**src/rtl/mux_sel_arbiter.sv**
```systemverilog
// ---------------------------------------------------------------------------
// mux_sel_arbiter
//
// Round-robin arbiter that owns the select line of a downstream 2:1 mux.
// Each channel raises a level-sensitive request. The winner keeps the mux
// until it drops its request. If the other channel is waiting, the winner
// is also forced off after HOLD_MAX consecutive cycles. All outputs are
// registered.
//
// Optional feature (macro MUX_SEL_DEADTIME_EN):
//   Defined   - every exit from a grant passes through DEAD_CYCLES cycles
//               of break-before-make, with both grants low.
//   Undefined - no DEAD state. A grant exit re-arbitrates immediately.
//
// Parameters:
//   HOLD_MAX    - max consecutive grant cycles while the other side waits
//   DEAD_CYCLES - break-before-make length, 1..15
//
// Ports:
//   clock   in   single clock, rising edge
//   reset_n in   synchronous active-low reset
//   req0    in   channel 0 (mux in0) request
//   req1    in   channel 1 (mux in1) request
//   s       out  registered mux select
//   gnt0    out  channel 0 owns the mux output
//   gnt1    out  channel 1 owns the mux output
//   busy    out  high whenever the arbiter is not idle
// ---------------------------------------------------------------------------
module mux_sel_arbiter #(
   parameter int HOLD_MAX    = 8,
   parameter int DEAD_CYCLES = 2
) (
   input  logic clock,
   input  logic reset_n,
   input  logic req0,
   input  logic req1,
   output logic s,
   output logic gnt0,
   output logic gnt1,
   output logic busy
);

`ifdef MUX_SEL_DEADTIME_EN
   typedef enum logic [1:0] {
      IDLE   = 2'd0,
      GRANT0 = 2'd1,
      GRANT1 = 2'd2,
      DEAD   = 2'd3
   } arbState_t;
`else
   typedef enum logic [1:0] {
      IDLE   = 2'd0,
      GRANT0 = 2'd1,
      GRANT1 = 2'd2
   } arbState_t;
`endif

   localparam int HOLD_W = (HOLD_MAX > 1) ? $clog2(HOLD_MAX) : 1;
   localparam logic [HOLD_W-1:0] HOLD_LAST = HOLD_W'(HOLD_MAX - 1);

   // Reject parameter values that would make the counters meaningless.
   if (HOLD_MAX < 1 || DEAD_CYCLES < 1 || DEAD_CYCLES > 15) begin : g_badParams
      $error("mux_sel_arbiter: HOLD_MAX must be >= 1 and DEAD_CYCLES in 1..15");
   end

   arbState_t         r_state;
   arbState_t         w_nextState;
   arbState_t         w_winner;
   logic [HOLD_W-1:0] r_holdCnt;
   logic [HOLD_W-1:0] w_nextHold;
   logic              r_lastGnt;
   logic              w_mine;
   logic              w_other;
   logic              w_exit;
   logic              r_s;
   logic              r_gnt0;
   logic              r_gnt1;
   logic              r_busy;

`ifdef MUX_SEL_DEADTIME_EN
   localparam logic [3:0] DEAD_LAST = 4'(DEAD_CYCLES - 1);
   logic [3:0] r_deadCnt;
   logic [3:0] w_nextDead;
`endif

   // Round-robin pick from the requests as they are right now. A sole
   // requester always wins. On a tie, the channel that did not win last
   // time wins, so r_lastGnt resets to 1 to hand channel 0 the first tie.
   always_comb begin
      w_winner = IDLE;
      if (req0 && req1) begin
         w_winner = r_lastGnt ? GRANT0 : GRANT1;
      end else if (req0) begin
         w_winner = GRANT0;
      end else if (req1) begin
         w_winner = GRANT1;
      end
   end

   // Work out whether the current owner has to let go. It releases when
   // it drops its own request, or when its hold window runs out while the
   // other channel is waiting. If nobody is waiting, the window just
   // wraps and the owner keeps the mux.
   always_comb begin
      w_mine  = (r_state == GRANT1) ? req1 : req0;
      w_other = (r_state == GRANT1) ? req0 : req1;
      w_exit  = !w_mine || ((r_holdCnt == HOLD_LAST) && w_other);
   end

   // Next-state logic. The hold counter defaults to zero, so it is
   // already cleared on the edge that enters any grant. It only advances
   // while a grant is held. The winner is used directly on a grant exit
   // because the exiting channel can never win the pick at that moment:
   // either it has dropped its request, or it holds last-granted and
   // loses the tie.
   always_comb begin
      w_nextState = r_state;
      w_nextHold  = '0;
`ifdef MUX_SEL_DEADTIME_EN
      w_nextDead  = '0;
`endif
      case (r_state)
         IDLE: begin
            w_nextState = w_winner;
         end
         GRANT0, GRANT1: begin
            if (w_exit) begin
`ifdef MUX_SEL_DEADTIME_EN
               w_nextState = DEAD;
`else
               w_nextState = w_winner;
`endif
            end else if (r_holdCnt != HOLD_LAST) begin
               w_nextHold = r_holdCnt + 1'b1;
            end
         end
`ifdef MUX_SEL_DEADTIME_EN
         DEAD: begin
            if (r_deadCnt == DEAD_LAST) begin
               w_nextState = w_winner;
            end else begin
               w_nextDead = r_deadCnt + 1'b1;
            end
         end
`endif
         default: begin
            w_nextState = IDLE;
         end
      endcase
   end

   // State and counter registers. Reset is synchronous and wins over
   // everything, so a reset in the middle of a grant or a dead period
   // drops straight to IDLE without any dead time.
   always_ff @(posedge clock) begin
      if (!reset_n) begin
         r_state   <= IDLE;
         r_holdCnt <= '0;
         r_lastGnt <= 1'b1;
`ifdef MUX_SEL_DEADTIME_EN
         r_deadCnt <= '0;
`endif
      end else begin
         r_state   <= w_nextState;
         r_holdCnt <= w_nextHold;
`ifdef MUX_SEL_DEADTIME_EN
         r_deadCnt <= w_nextDead;
`endif
         if (w_nextState == GRANT0) begin
            r_lastGnt <= 1'b0;
         end else if (w_nextState == GRANT1) begin
            r_lastGnt <= 1'b1;
         end
      end
   end

   // Output registers are loaded from the next state, so they line up
   // exactly with r_state. The select only moves on an edge that lands
   // in a grant, and it holds its last value through IDLE and DEAD.
   always_ff @(posedge clock) begin
      if (!reset_n) begin
         r_s    <= 1'b0;
         r_gnt0 <= 1'b0;
         r_gnt1 <= 1'b0;
         r_busy <= 1'b0;
      end else begin
         r_gnt0 <= (w_nextState == GRANT0);
         r_gnt1 <= (w_nextState == GRANT1);
         r_busy <= (w_nextState != IDLE);
         if (w_nextState == GRANT0) begin
            r_s <= 1'b0;
         end else if (w_nextState == GRANT1) begin
            r_s <= 1'b1;
         end
      end
   end

   assign s    = r_s;
   assign gnt0 = r_gnt0;
   assign gnt1 = r_gnt1;
   assign busy = r_busy;

endmodule

```
**config.mk**
```make
export PLATFORM = asap7
export DESIGN_NAME = mux_sel_arbiter
export DESIGN_NICKNAME = d
export VERILOG_FILES = /design/src/rtl/mux_sel_arbiter.sv
export SDC_FILE = /design/constraint.sdc
export NUM_CORES = 1
export LEC_CHECK = 0
export BUFFER_PORTS_ARGS = -buffer_cell BUFx4_ASAP7_75t_R
export CAP_MARGIN = 20
export CORE_MARGIN = 1
export CORE_UTILIZATION = 32
export CORNER = TC
export CTS_CLUSTER_DIAMETER = 15
export DETAILED_ROUTE_END_ITERATION = 16
export HOLD_SLACK_MARGIN = 10.0
export PLACE_DENSITY_LB_ADDON = 0.3
export SKIP_LAST_GASP = 1
export SYNTH_ARGS = -nofsm -noshare
export SYNTH_HDL_FRONTEND = slang
export SYNTH_SLANG_ARGS = --single-unit
```
**constraint.sdc**
```tcl
# times in ps, capacitances in fF
create_clock -name clock -period 212 [get_ports clock]
set_input_delay 53 -clock clock [delete_from_list [all_inputs] [get_ports clock]]
set_output_delay 53 -clock clock [all_outputs]
set_load 1 [all_outputs]
```
==> results.toml, run 1 <==
[run_status]
run_status = "complete, no violations"

[synth]
synth_largest_type_area_fraction_pct = 41.3
synth-compound-area-share_pct = 22.2
main_combinational_cell_family_by_area_after_synthesis = "simple AND/OR/NAND/NOR gates"
yosysWarnings = 1
yosys.area_share.simple_pct = 28.4
syn_nets = 43
synth_largest_area_cell = "DFFHQNx1_ASAP7_75t_R"
mapped_cells = 39
yosys.area_share.adder_pct = 0
xor_xnor_cell_area_share_of_the_yosys_netlist_pct = 2.84
synth_top_cells_by_area = "DFFHQNx1_ASAP7_75t_R 41%, OAI21x1_ASAP7_75t_R 8.3%, AND2x2_ASAP7_75t_R 7.8%"
syn_area_per_cell_sq_um = 0.145
synth_cell_type_count = 15
synth-seq-area-share_pct = 41.3
yosys_register_bits = 8
netlist_area_before_placement_sq_um = 5.64

[global_route]
grt_first_pass_wirelength_microns = 148
gr-total-overflow = 0
grt_max_degree = 7
global_router_s_overall_resource_usage_pct = 3.53
via_count_of_the_first_global_routing_pass = 369

[critical_path]
max_stage_delay_ps = 74
critical_path_required_ps = 159
setup.worst_path.end_class = "primary output"
worst_r2r_endpoint = "busy"
reg2reg_from = "r_holdCnt[2]"
cp_data_arrival_time_ps = 155
worst-setup-path-type = "flop to primary output"
critical_path.cell_chain = "INVx2 -> BUFx4"
critical_path.max_fanout = 5
r2r_cells = 4
setup.worst_path.start_class = "flop"
slowest_stage_cell_on_the_critical_path = "DFFHQNx2_ASAP7_75t_R"
r2r_setup_slack_ps = 21

[floorplanning]
die_width_microns = 6.20
std_cell_rows = 15
fp.dieArea_sq_um = 38.4
initial_utilization_pct = 33.5
die-height_microns = 6.20
floorplan.core_area_sq_um = 16.8
boundaryPins = 8

[power]
cellLeakagePower_uw = 0.00657
power.ir.vdd_worst_uv = 2760
power_density_nw_per_um2 = 12600

[timing]
final-setup-viol-count = 0
timing.final.max_slew_violations = 0
finalHoldViolations = 0
fin_ws_ps = 4.10
final.period_utilization_pct = 98.1
fmax_mhz = 4810
final.setup_skew_ps = 1.89
timing.max_slew.rel_slack_pct = 86.6
finalCriticalPeriod_ps = 208
grt_setup_unrepaired = "yes"
setup-tns-final_ps = 0
worstMarginPinSlew_ps = 42.8

[placed_design]
numPortBuffers = 7
worst_slack_placed_ps = 18.9
routability_congestion = 0.473
detailed_place_hpwl_microns = 64.6
placedInstanceArea_sq_um = 7.41

[layout]
nFillCells = 84
nNetsFinal = 59
synthesis_to_finish_area_growth_pct = 38.5
mostFrequentLayoutCells = "7 x DFFHQNx1_ASAP7_75t_R, 7 x BUFx4_ASAP7_75t_R, 5 x AND2x2_ASAP7_75t_R"
utilization_pct = 46.4
finish.instance_area_sq_um = 7.81
antennaDiodeCount = 0
drive_above_1_share_pct = 60.4

[drt]
route.detailed.wl_per_inst_microns = 0.988
detailroute.wirelength.m4_microns = 11
ant_nets = 0
totalWireLength_microns = 82
routed-via-count = 365
drt_iter0_drc = 1
dr.pass1.iters = 3
top_metal_layer_carrying_routed_signals = "M5"
m3WireLength_microns = 33
drt-vias-per-instance = 4.40
route.detailed.drc = 0
m2_length_microns = 30

[worst_hold_path]
worst_hold_startpoint = "reset_n"
holdCritPathClass = "input port to flop"
hold_path_depth = 2
min_delay_worst_endpoint = "r_lastGnt"

[cts]
clk_pin_slew_worst_paths_ps = 15
clockRootBuffer = "BUFx2_ASAP7_75t_R"
htree_levels = 1
hold_buffers = 0
max-clock-path-buffers = 2
cts_buffers = 3
clkLatencyLatePin_ps = 37
numClockSinks = 8
cts_tree = "built"

[run]
drv.max_cap_violation_count = 0
[worst max-delay path by stage]
| stage | from | endpoint | slack (ps) | cells past startpoint |
|---|---|---|---|---|
| finish | gnt1 | gnt1 | 4 | 2 |
| global route | gnt1 | gnt1 | -2 | 2 |
| CTS | gnt1 | gnt1 | 2 | 2 |
| detailed placement | r_holdCnt[2] | busy | 19 | 4 |
| global placement | r_holdCnt[2] | gnt0 | 20 | 4 |
| floorplan | r_holdCnt[0] | s | 17 | 4 |
[power breakdown]
group / switching [uW] / leakage, uW / internal (uW)
sequential: 2.22 / 0.00184 / 47.9
clock: 14.7 / 0.000205 / 14.5
combinational: 7.99 / 0.00452 / 11.1
total: 24.9 / 0.00657 / 73.5
[cell type report]
type	instances	area, sq um	share of cell area [%]
Clock buffer	3	0.219	2.80
Inverter	6	0.292	3.73
Multi-Input combinational cell	25	3.02	38.6
Sequential cell	8	2.35	30.0
Tap cell	30	0.875	11.2
Timing Repair Buffer	11	1.06	13.6
[Yosys cell counts]
library cell / instances
DFFHQNx1_ASAP7_75t_R: 8
AO31x2_ASAP7_75t_R: 1
NOR2x1_ASAP7_75t_R: 1
NOR3x2_ASAP7_75t_R: 1
AND2x2_ASAP7_75t_R: 5
INVx2_ASAP7_75t_R: 2
NOR3x1_ASAP7_75t_R: 2
OA21x2_ASAP7_75t_R: 2
AND3x2_ASAP7_75t_R: 1
AND3x1_ASAP7_75t_R: 3
INVx1_ASAP7_75t_R: 4
OA211x2_ASAP7_75t_R: 3
OR3x2_ASAP7_75t_R: 1
OAI21x1_ASAP7_75t_R: 4
XOR2x2_ASAP7_75t_R: 1
[per-stage QoR]
| stage | power (uW) | instances | hold WS (ps) |
|---|---|---|---|
| floorplan | 63.0 | 39 | 47.3 |
| global placement | 69.7 | 78 | 71.1 |
| detailed placement | 69.5 | 78 | 71.7 |
| CTS | 98.4 | 81 | 33.0 |
| global route | 102 | 83 | 31.3 |
| finish | 98.4 | 83 | 33.7 |
[sequential cells by signal (all words and copies together), names as in the netlist]
register and cells:
gnt1 1, gnt0 1, r_lastGnt 1, s 1
busy 1, r_holdCnt 3
[layer usage]
layer / GRT usage [%] / up-vias
M7: 0 / -
M1: - / 160
M6: 0 / 0
M2: 6.22 / 181
M3: 5.35 / 19
M4: 3.28 / 5
M5: 3.12 / 0
[worst max-delay path, delay by kind of cell (launching register included)]
kind,cells,cell delay [ps]
buffers and inverters,2,43
flip-flops,1,74
[cell families (layout without fill, tap and decap cells)]
| kind of cell | after synthesis | in the layout |
|---|---|---|
| buffers and inverters | 6 | 20 |
| AOI/OAI and AO/OA | 10 | 10 |
| DFF | 8 | 8 |
| xor gates and xnor gates | 1 | 1 |
| and+or+nand+nor | 14 | 14 |
[timing repair]
| item | 4_1_cts | 5_1_grt |
|---|---|---|
| setup buffers | 0 | 2 |
| setup endpoints to repair | 0 | 2 |
| resized for setup | 0 | 1 |
No activity file was read; power rests on OpenSTA's default activity.
==> run 2, diff against run 1 <==
- ABC_AREA: not set -> 1
==> run 2 against run 1 <==
The run now ends with setup timing unresolved. Largest power group unchanged. Non-clock buffer count is 11 higher. Synthesized cell count is 44% higher. Utilization is 0.38 points lower. Design area is 41% higher. Combinational power grew to 2.7 times the previous value. Sequential power is 5.4% higher. Flip-flop and latch count stayed put. Register-to-register slack worse by 29 ps.
==> results.toml, run 2 <==
[run_status]
run_status = "finished, violations left"
failed_checks = "setup timing"

[cts]
htree_levels = 1
clockRootBuffer = "BUFx2_ASAP7_75t_R"
cts_buffers = 3
numClockSinks = 8
max-clock-path-buffers = 2
clk_pin_slew_worst_paths_ps = 16
cts_tree = "built"
clkLatencyLatePin_ps = 37

[layout]
mostFrequentLayoutCell = "BUFx3_ASAP7_75t_R"
mostFrequentLayoutCells = "12 x BUFx3_ASAP7_75t_R, 8 x DFFHQNx1_ASAP7_75t_R, 7 x INVx1_ASAP7_75t_R"
nFillCells = 129
register_area_sq_um = 2.33
antennaDiodeCount = 0
drive_above_1_share_pct = 53.2
largest_reg_flops = 3
final_cells = 115
regMostFlops = "r_holdCnt"
finish.instance_area_sq_um = 11.0
multi_input_comb_area_sq_um = 4.37
synthesis_to_finish_area_growth_pct = 40.1
nNetsFinal = 85

[critical_path]
cp_data_arrival_time_ps = 244
worst-setup-path-type = "flop to flop"
setup.worst_path.start_class = "flop"
setup.worst_path.end_class = "flop"
critical_path_required_ps = 236
critical_path.max_fanout = 3

[floorplanning]
die_width_microns = 6.95
std_cell_rows = 18
floorplan.core_area_sq_um = 23.9
initial_utilization_pct = 32.8
die-height_microns = 6.95
boundaryPins = 8
fp.dieArea_sq_um = 48.3

[drt]
drt-vias-per-instance = 4.33
route.detailed.wl_per_inst_microns = 0.939
ant_nets = 0
dr.pass1.iters = 2
totalWireLength_microns = 108
drt_iter0_drc = 8
routed-via-count = 498
route.detailed.drc = 0

[timing]
final-setup-viol-count = 7
fin_ws_ps = -8.46
final.period_utilization_pct = 104
timing.max_slew.rel_slack_pct = 84.3
timing.final.max_slew_violations = 0
grt_setup_unrepaired = "yes"
finalHoldViolations = 0
setup-tns-final_ps = -43.5
fmax_mhz = 4540
finalCriticalPeriod_ps = 220
worstMarginPinSlew_ps = 50.1
final.setup_skew_ps = 2.48

[power]
power.ir.vdd_worst_uv = 3120
power_density_nw_per_um2 = 12100
total_power_uw = 133
cellLeakagePower_uw = 0.00978

[synth]
ys.flop_type = "DFFHQNx1_ASAP7_75t_R"
main_combinational_cell_family_by_area_after_synthesis = "simple AND/OR/NAND/NOR gates"
synth-seq-area-share_pct = 29.7
yosys.area_share.adder_pct = 0
yosysWarnings = 1
synth-compound-area-share_pct = 19.5
netlist_area_before_placement_sq_um = 7.84
syn_area_per_cell_sq_um = 0.140
mapped_cells = 56
synth_largest_area_cell = "DFFHQNx1_ASAP7_75t_R"
yosys.area_share.simple_pct = 34.2
yosys_register_bits = 8
synth_cell_type_count = 20
synth_largest_type_area_fraction_pct = 29.7
synthArstFlopShare_pct = 0
xor_xnor_cell_area_share_of_the_yosys_netlist_pct = 2.04
synth_top_cells_by_area = "DFFHQNx1_ASAP7_75t_R 30%, OAI21x1_ASAP7_75t_R 8.9%, NAND3x2_ASAP7_75t_R 7.4%"
synth_common_cells = "8 x DFFHQNx1_ASAP7_75t_R, 8 x INVx1_ASAP7_75t_R, 6 x OAI21x1_ASAP7_75t_R"
syn_nets = 60

[global_route]
grt_first_pass_wirelength_microns = 206
via_count_of_the_first_global_routing_pass = 502
grt.m3_usage_pct = 5.76
busiest_layer = "M2"
grtUsagem4_pct = 1.02
global_router_s_overall_resource_usage_pct = 3.29
grtUsagem2_pct = 7.48
grt_max_degree = 6
gr-total-overflow = 0

[worst_hold_path]
holdCritPathClass = "input port to flop"

[placed_design]
placed_instances = 108
placedInstanceArea_sq_um = 10.1
detailed_place_hpwl_microns = 94
numPortBuffers = 7
routability_congestion = 0.471

[run]
drv.max_cap_violation_count = 0
run 2: cell types whose count changed after synthesis, sizes merged, moves of 3 or more:
cell / before / now
OA211: 3 / 0
AND3: 4 / 0
NAND2: 0 / 5
NOR2: 1 / 6
AOI21: 0 / 4
INV: 6 / 11
run 2: layout make-up:
cell class / count / area share (%)
Multi-Input combinational cell: 35 / 39.8
Timing Repair Buffer: 22 / 21.5
Clock buffer: 3 / 1.99
Inverter: 11 / 5.97
Tap cell: 36 / 9.55
Sequential cell: 8 / 21.2
run 2: critical path: stages, from the launching register on:
cell                  delay (ps)
DFFHQNx1_ASAP7_75t_R          54
BUFx6f_ASAP7_75t_R            23
BUFx3_ASAP7_75t_R             19
BUFx3_ASAP7_75t_R             18
NOR2x1_ASAP7_75t_R            11
OR3x1_ASAP7_75t_R             32
OAI21x1_ASAP7_75t_R           15
NAND2x1_ASAP7_75t_R           20
NOR2x1_ASAP7_75t_R            12
run 2: cells by family (layout without fill, tap and decap cells):
| logic type | count (synthesis) | in the layout |
|---|---|---|
| AO/OA/AOI/OAI | 13 | 13 |
| XOR/XNOR | 1 | 1 |
| buffers and inverters | 13 | 36 |
| flip-flops | 8 | 8 |
| AND/OR/NAND/NOR | 21 | 21 |
run 2: timing repair:
item                       4_1_cts  5_1_grt
resized for setup                3        3
setup buffers                    2        2
setup endpoints to repair        6        9
pin swaps                        2        0
hold buffers                     0        0
run 2: power by group:
group	total [uW]	switching, uW	leakage (uW)	internal [uW]
logic	51.4	24.9	0.00778	26.4
clock network	28.6	14.1	0.000205	14.5
registers	52.8	2.68	0.00179	50.1
run 2: worst paths after layout:
kind | depth (start not counted) | endpoint | slack [ps] | from
max | 8 | gnt1 | -8 | gnt0
min | 3 | s | 43 | reset_n
max reg2reg | 8 | gnt1 | -8 | gnt0
min reg2reg | 3 | s | 67 | s
run 2: through the flow:
stage / setup slack, ps / util [%] / hold WS, ps
after floorplan: -6.32 / - / 53.9
after global placement: -8.61 / 42.4 / 66.1
after detailed placement: -9.09 / 42.4 / 66.0
after CTS: -8.11 / 44.6 / 41.9
after global routing: -18.4 / 46.0 / 43.0
final: -8.46 / 46.0 / 43.2
run 2: per-layer routing:
layer | wire length, microns | vias up
M1 | - | 219
M2 | 45 | 255
M3 | 52 | 18
M4 | 7 | 6
M5 | 4 | 0
M6 | 0 | 0
M7 | 0 | -
==> run 3, diff against run 2 <==
--- a/constraint.sdc
+++ b/constraint.sdc
@@ -4,2 +4,2 @@
 set_output_delay 53 -clock clock [all_outputs]
-set_load 1 [all_outputs]
+set_load 0.5 [all_outputs]
==> run 3 against run 2 <==
The flow still finishes with violations (setup timing). Sequential power barely moved. Register-to-register slack improved by 6 ps. Worst hold slack improved by 0.087 ps. Maximum frequency rose by 2.7%. Combinational power fell by 5.3%. Global-route usage barely moved. Critical endpoint is now busy. Cell count fell by 0.87%. Clock power fell by 2%. Critical path type unchanged. Flip-flop and latch count did not move. Power fell by 2.6%.
==> results.toml, run 3 (same netlist as run 2, synthesis figures left out) <==
[run_status]
run_status = "finished, violations left"
failed_checks = "setup timing"

[floorplanning]
die_width_microns = 6.95
die-height_microns = 6.95
initial_utilization_pct = 32.8
fp.dieArea_sq_um = 48.3
std_cell_rows = 18
floorplan.core_area_sq_um = 23.9
boundaryPins = 8

[global_route]
global_router_s_overall_resource_usage_pct = 3.25
grt_first_pass_wirelength_microns = 196
grt_max_degree = 6
via_count_of_the_first_global_routing_pass = 517
gr-total-overflow = 0

[drt]
route.detailed.wl_per_inst_microns = 0.939
m2_length_microns = 47
drt-vias-per-instance = 4.49
m3WireLength_microns = 48
route.detailed.drc = 0
ant_nets = 0
dr.pass1.iters = 1
detailroute.wirelength.m4_microns = 6
totalWireLength_microns = 107
top_metal_layer_carrying_routed_signals = "M5"
drt_iter0_drc = 0
routed-via-count = 512

[critical_path]
category_of_cells_accounting_for_the_largest_share_of_critical_path_delay = "simple AND/OR/NAND/NOR gates"
critical_path.max_fanout = 4
setup.worst_path.start_class = "flop"
cp.depth = 8
critical_path_required_ps = 237
worst-setup-path-type = "flop to flop"
cp_data_arrival_time_ps = 239
critical_path.cell_chain = "BUFx6f -> INVx8 -> OAI21x1 -> NAND2x2 -> NAND2x2 -> OAI21x1 -> NAND2x1 -> AOI21x1"
slowest_stage_cell_on_the_critical_path = "DFFHQNx1_ASAP7_75t_R"
setup.worst_path.end_class = "flop"
buffer_and_inverter_count_on_the_worst_path = 2
r2r_cells = 8
max_stage_delay_ps = 52

[worst_hold_path]
holdCritPathClass = "input port to flop"
hold_path_depth = 3

[placed_design]
routability_congestion = 0.491
detailed_place_hpwl_microns = 97.7
numPortBuffers = 7
placed_instances = 110

[timing]
worstMarginPinSlew_ps = 50.5
final.setup_skew_ps = 1.95
finalCriticalPeriod_ps = 215
grt_setup_unrepaired = "yes"
fmax_mhz = 4660
final.period_utilization_pct = 101
final-setup-viol-count = 3
timing.final.max_slew_violations = 0
timing.max_slew.rel_slack_pct = 84.2
finalHoldViolations = 0
fin_ws_ps = -2.57
setup-tns-final_ps = -3.50

[layout]
synthesis_to_finish_area_growth_pct = 38.1
multi_input_comb_area_sq_um = 4.37
regMostFlops = "r_holdCnt"
antennaDiodeCount = 0
drive_above_1_share_pct = 53.8
mostFrequentLayoutCells = "12 x BUFx3_ASAP7_75t_R, 8 x DFFHQNx1_ASAP7_75t_R, 6 x INVx1_ASAP7_75t_R, 6 x OAI21x1_ASAP7_75t_R, 6 x BUFx4_ASAP7_75t_R"
mostFrequentLayoutCell = "BUFx3_ASAP7_75t_R"
nFillCells = 135
largest_reg_flops = 3
register_area_sq_um = 2.33
nNetsFinal = 84
final_cells = 114

[power]
power.ir.vdd_worst_uv = 3410
total_power_uw = 129
power_density_nw_per_um2 = 11900
cellLeakagePower_uw = 0.00960

[cts]
numClockSinks = 8
clk_pin_slew_worst_paths_ps = 15
htree_levels = 1
cts_tree = "built"
cts_buffers = 3
clockRootBuffer = "BUFx2_ASAP7_75t_R"
clkLatencyLatePin_ps = 37
max-clock-path-buffers = 2

[run]
drv.max_cap_violation_count = 0
## run 3: cell types whose count changed in the layout (fill, tap and decap cells not counted)
cell,before,now
BUFx4f_ASAP7_75t_R,0,1
BUFx6f_ASAP7_75t_R,3,1
INVx1_ASAP7_75t_R,7,6
INVx2_ASAP7_75t_R,2,3
## run 3: area by class of cell
| class | instances | area share, % |
|---|---|---|
| inverters | 11 | 6.19 |
| repair buffers | 21 | 20.2 |
| well taps | 36 | 9.69 |
| flip-flops and latches | 8 | 21.5 |
| multi-input cells | 35 | 40.4 |
| clock buffers | 3 | 2.02 |
## run 3: through the flow
stage               setup WS, ps  util, %  hold slack [ps]  area [sq um]
floorplan                  -7.47        -             53.9          7.86
global placement           -9.81     43.2             65.3          10.3
detailed placement         -11.0     43.2             66.0          10.3
CTS                        -2.51     45.3             42.6          10.8
global route               -8.39     45.4             42.3          10.8
finish                     -2.57     45.4             43.3          10.8
## run 3: path summary, 6_finish.rpt
path,from,end,slack (ps)
setup / recovery,gnt0,busy,-3
hold / removal,reset_n,s,43
setup reg to reg,gnt0,busy,-3
hold reg to reg,s,s,65
## run 3: worst register-to-register path, stage by stage, from the launching register on
cell,delay [ps]
DFFHQNx1_ASAP7_75t_R,52
BUFx6f_ASAP7_75t_R,26
INVx8_ASAP7_75t_R,10
OAI21x1_ASAP7_75t_R,12
NAND2x2_ASAP7_75t_R,23
NAND2x2_ASAP7_75t_R,18
OAI21x1_ASAP7_75t_R,28
NAND2x1_ASAP7_75t_R,19
AOI21x1_ASAP7_75t_R,15
## run 3: where the power goes
group,switching [uW],internal (uW),total [uW]
clock network,13.6,14.4,28.1
logic,24.4,24.3,48.7
registers,2.33,50.2,52.5
## run 3: metal layers
layer  vias up  global-route usage [%]
M7           -                       0
M4           5                    1.62
M6           0                       0
M1         217                       -
M5           0                    2.00
M2         272                    6.54
M3          18                    5.95
## run 3: what timing repair did
action                     in CTS  in global routing
hold buffers                    0                  0
pin swaps                       2                  8
gates resized for setup         4                  1
hold endpoints to repair        0                  0
setup buffers                   1                  0
setup endpoints to repair       4                  7
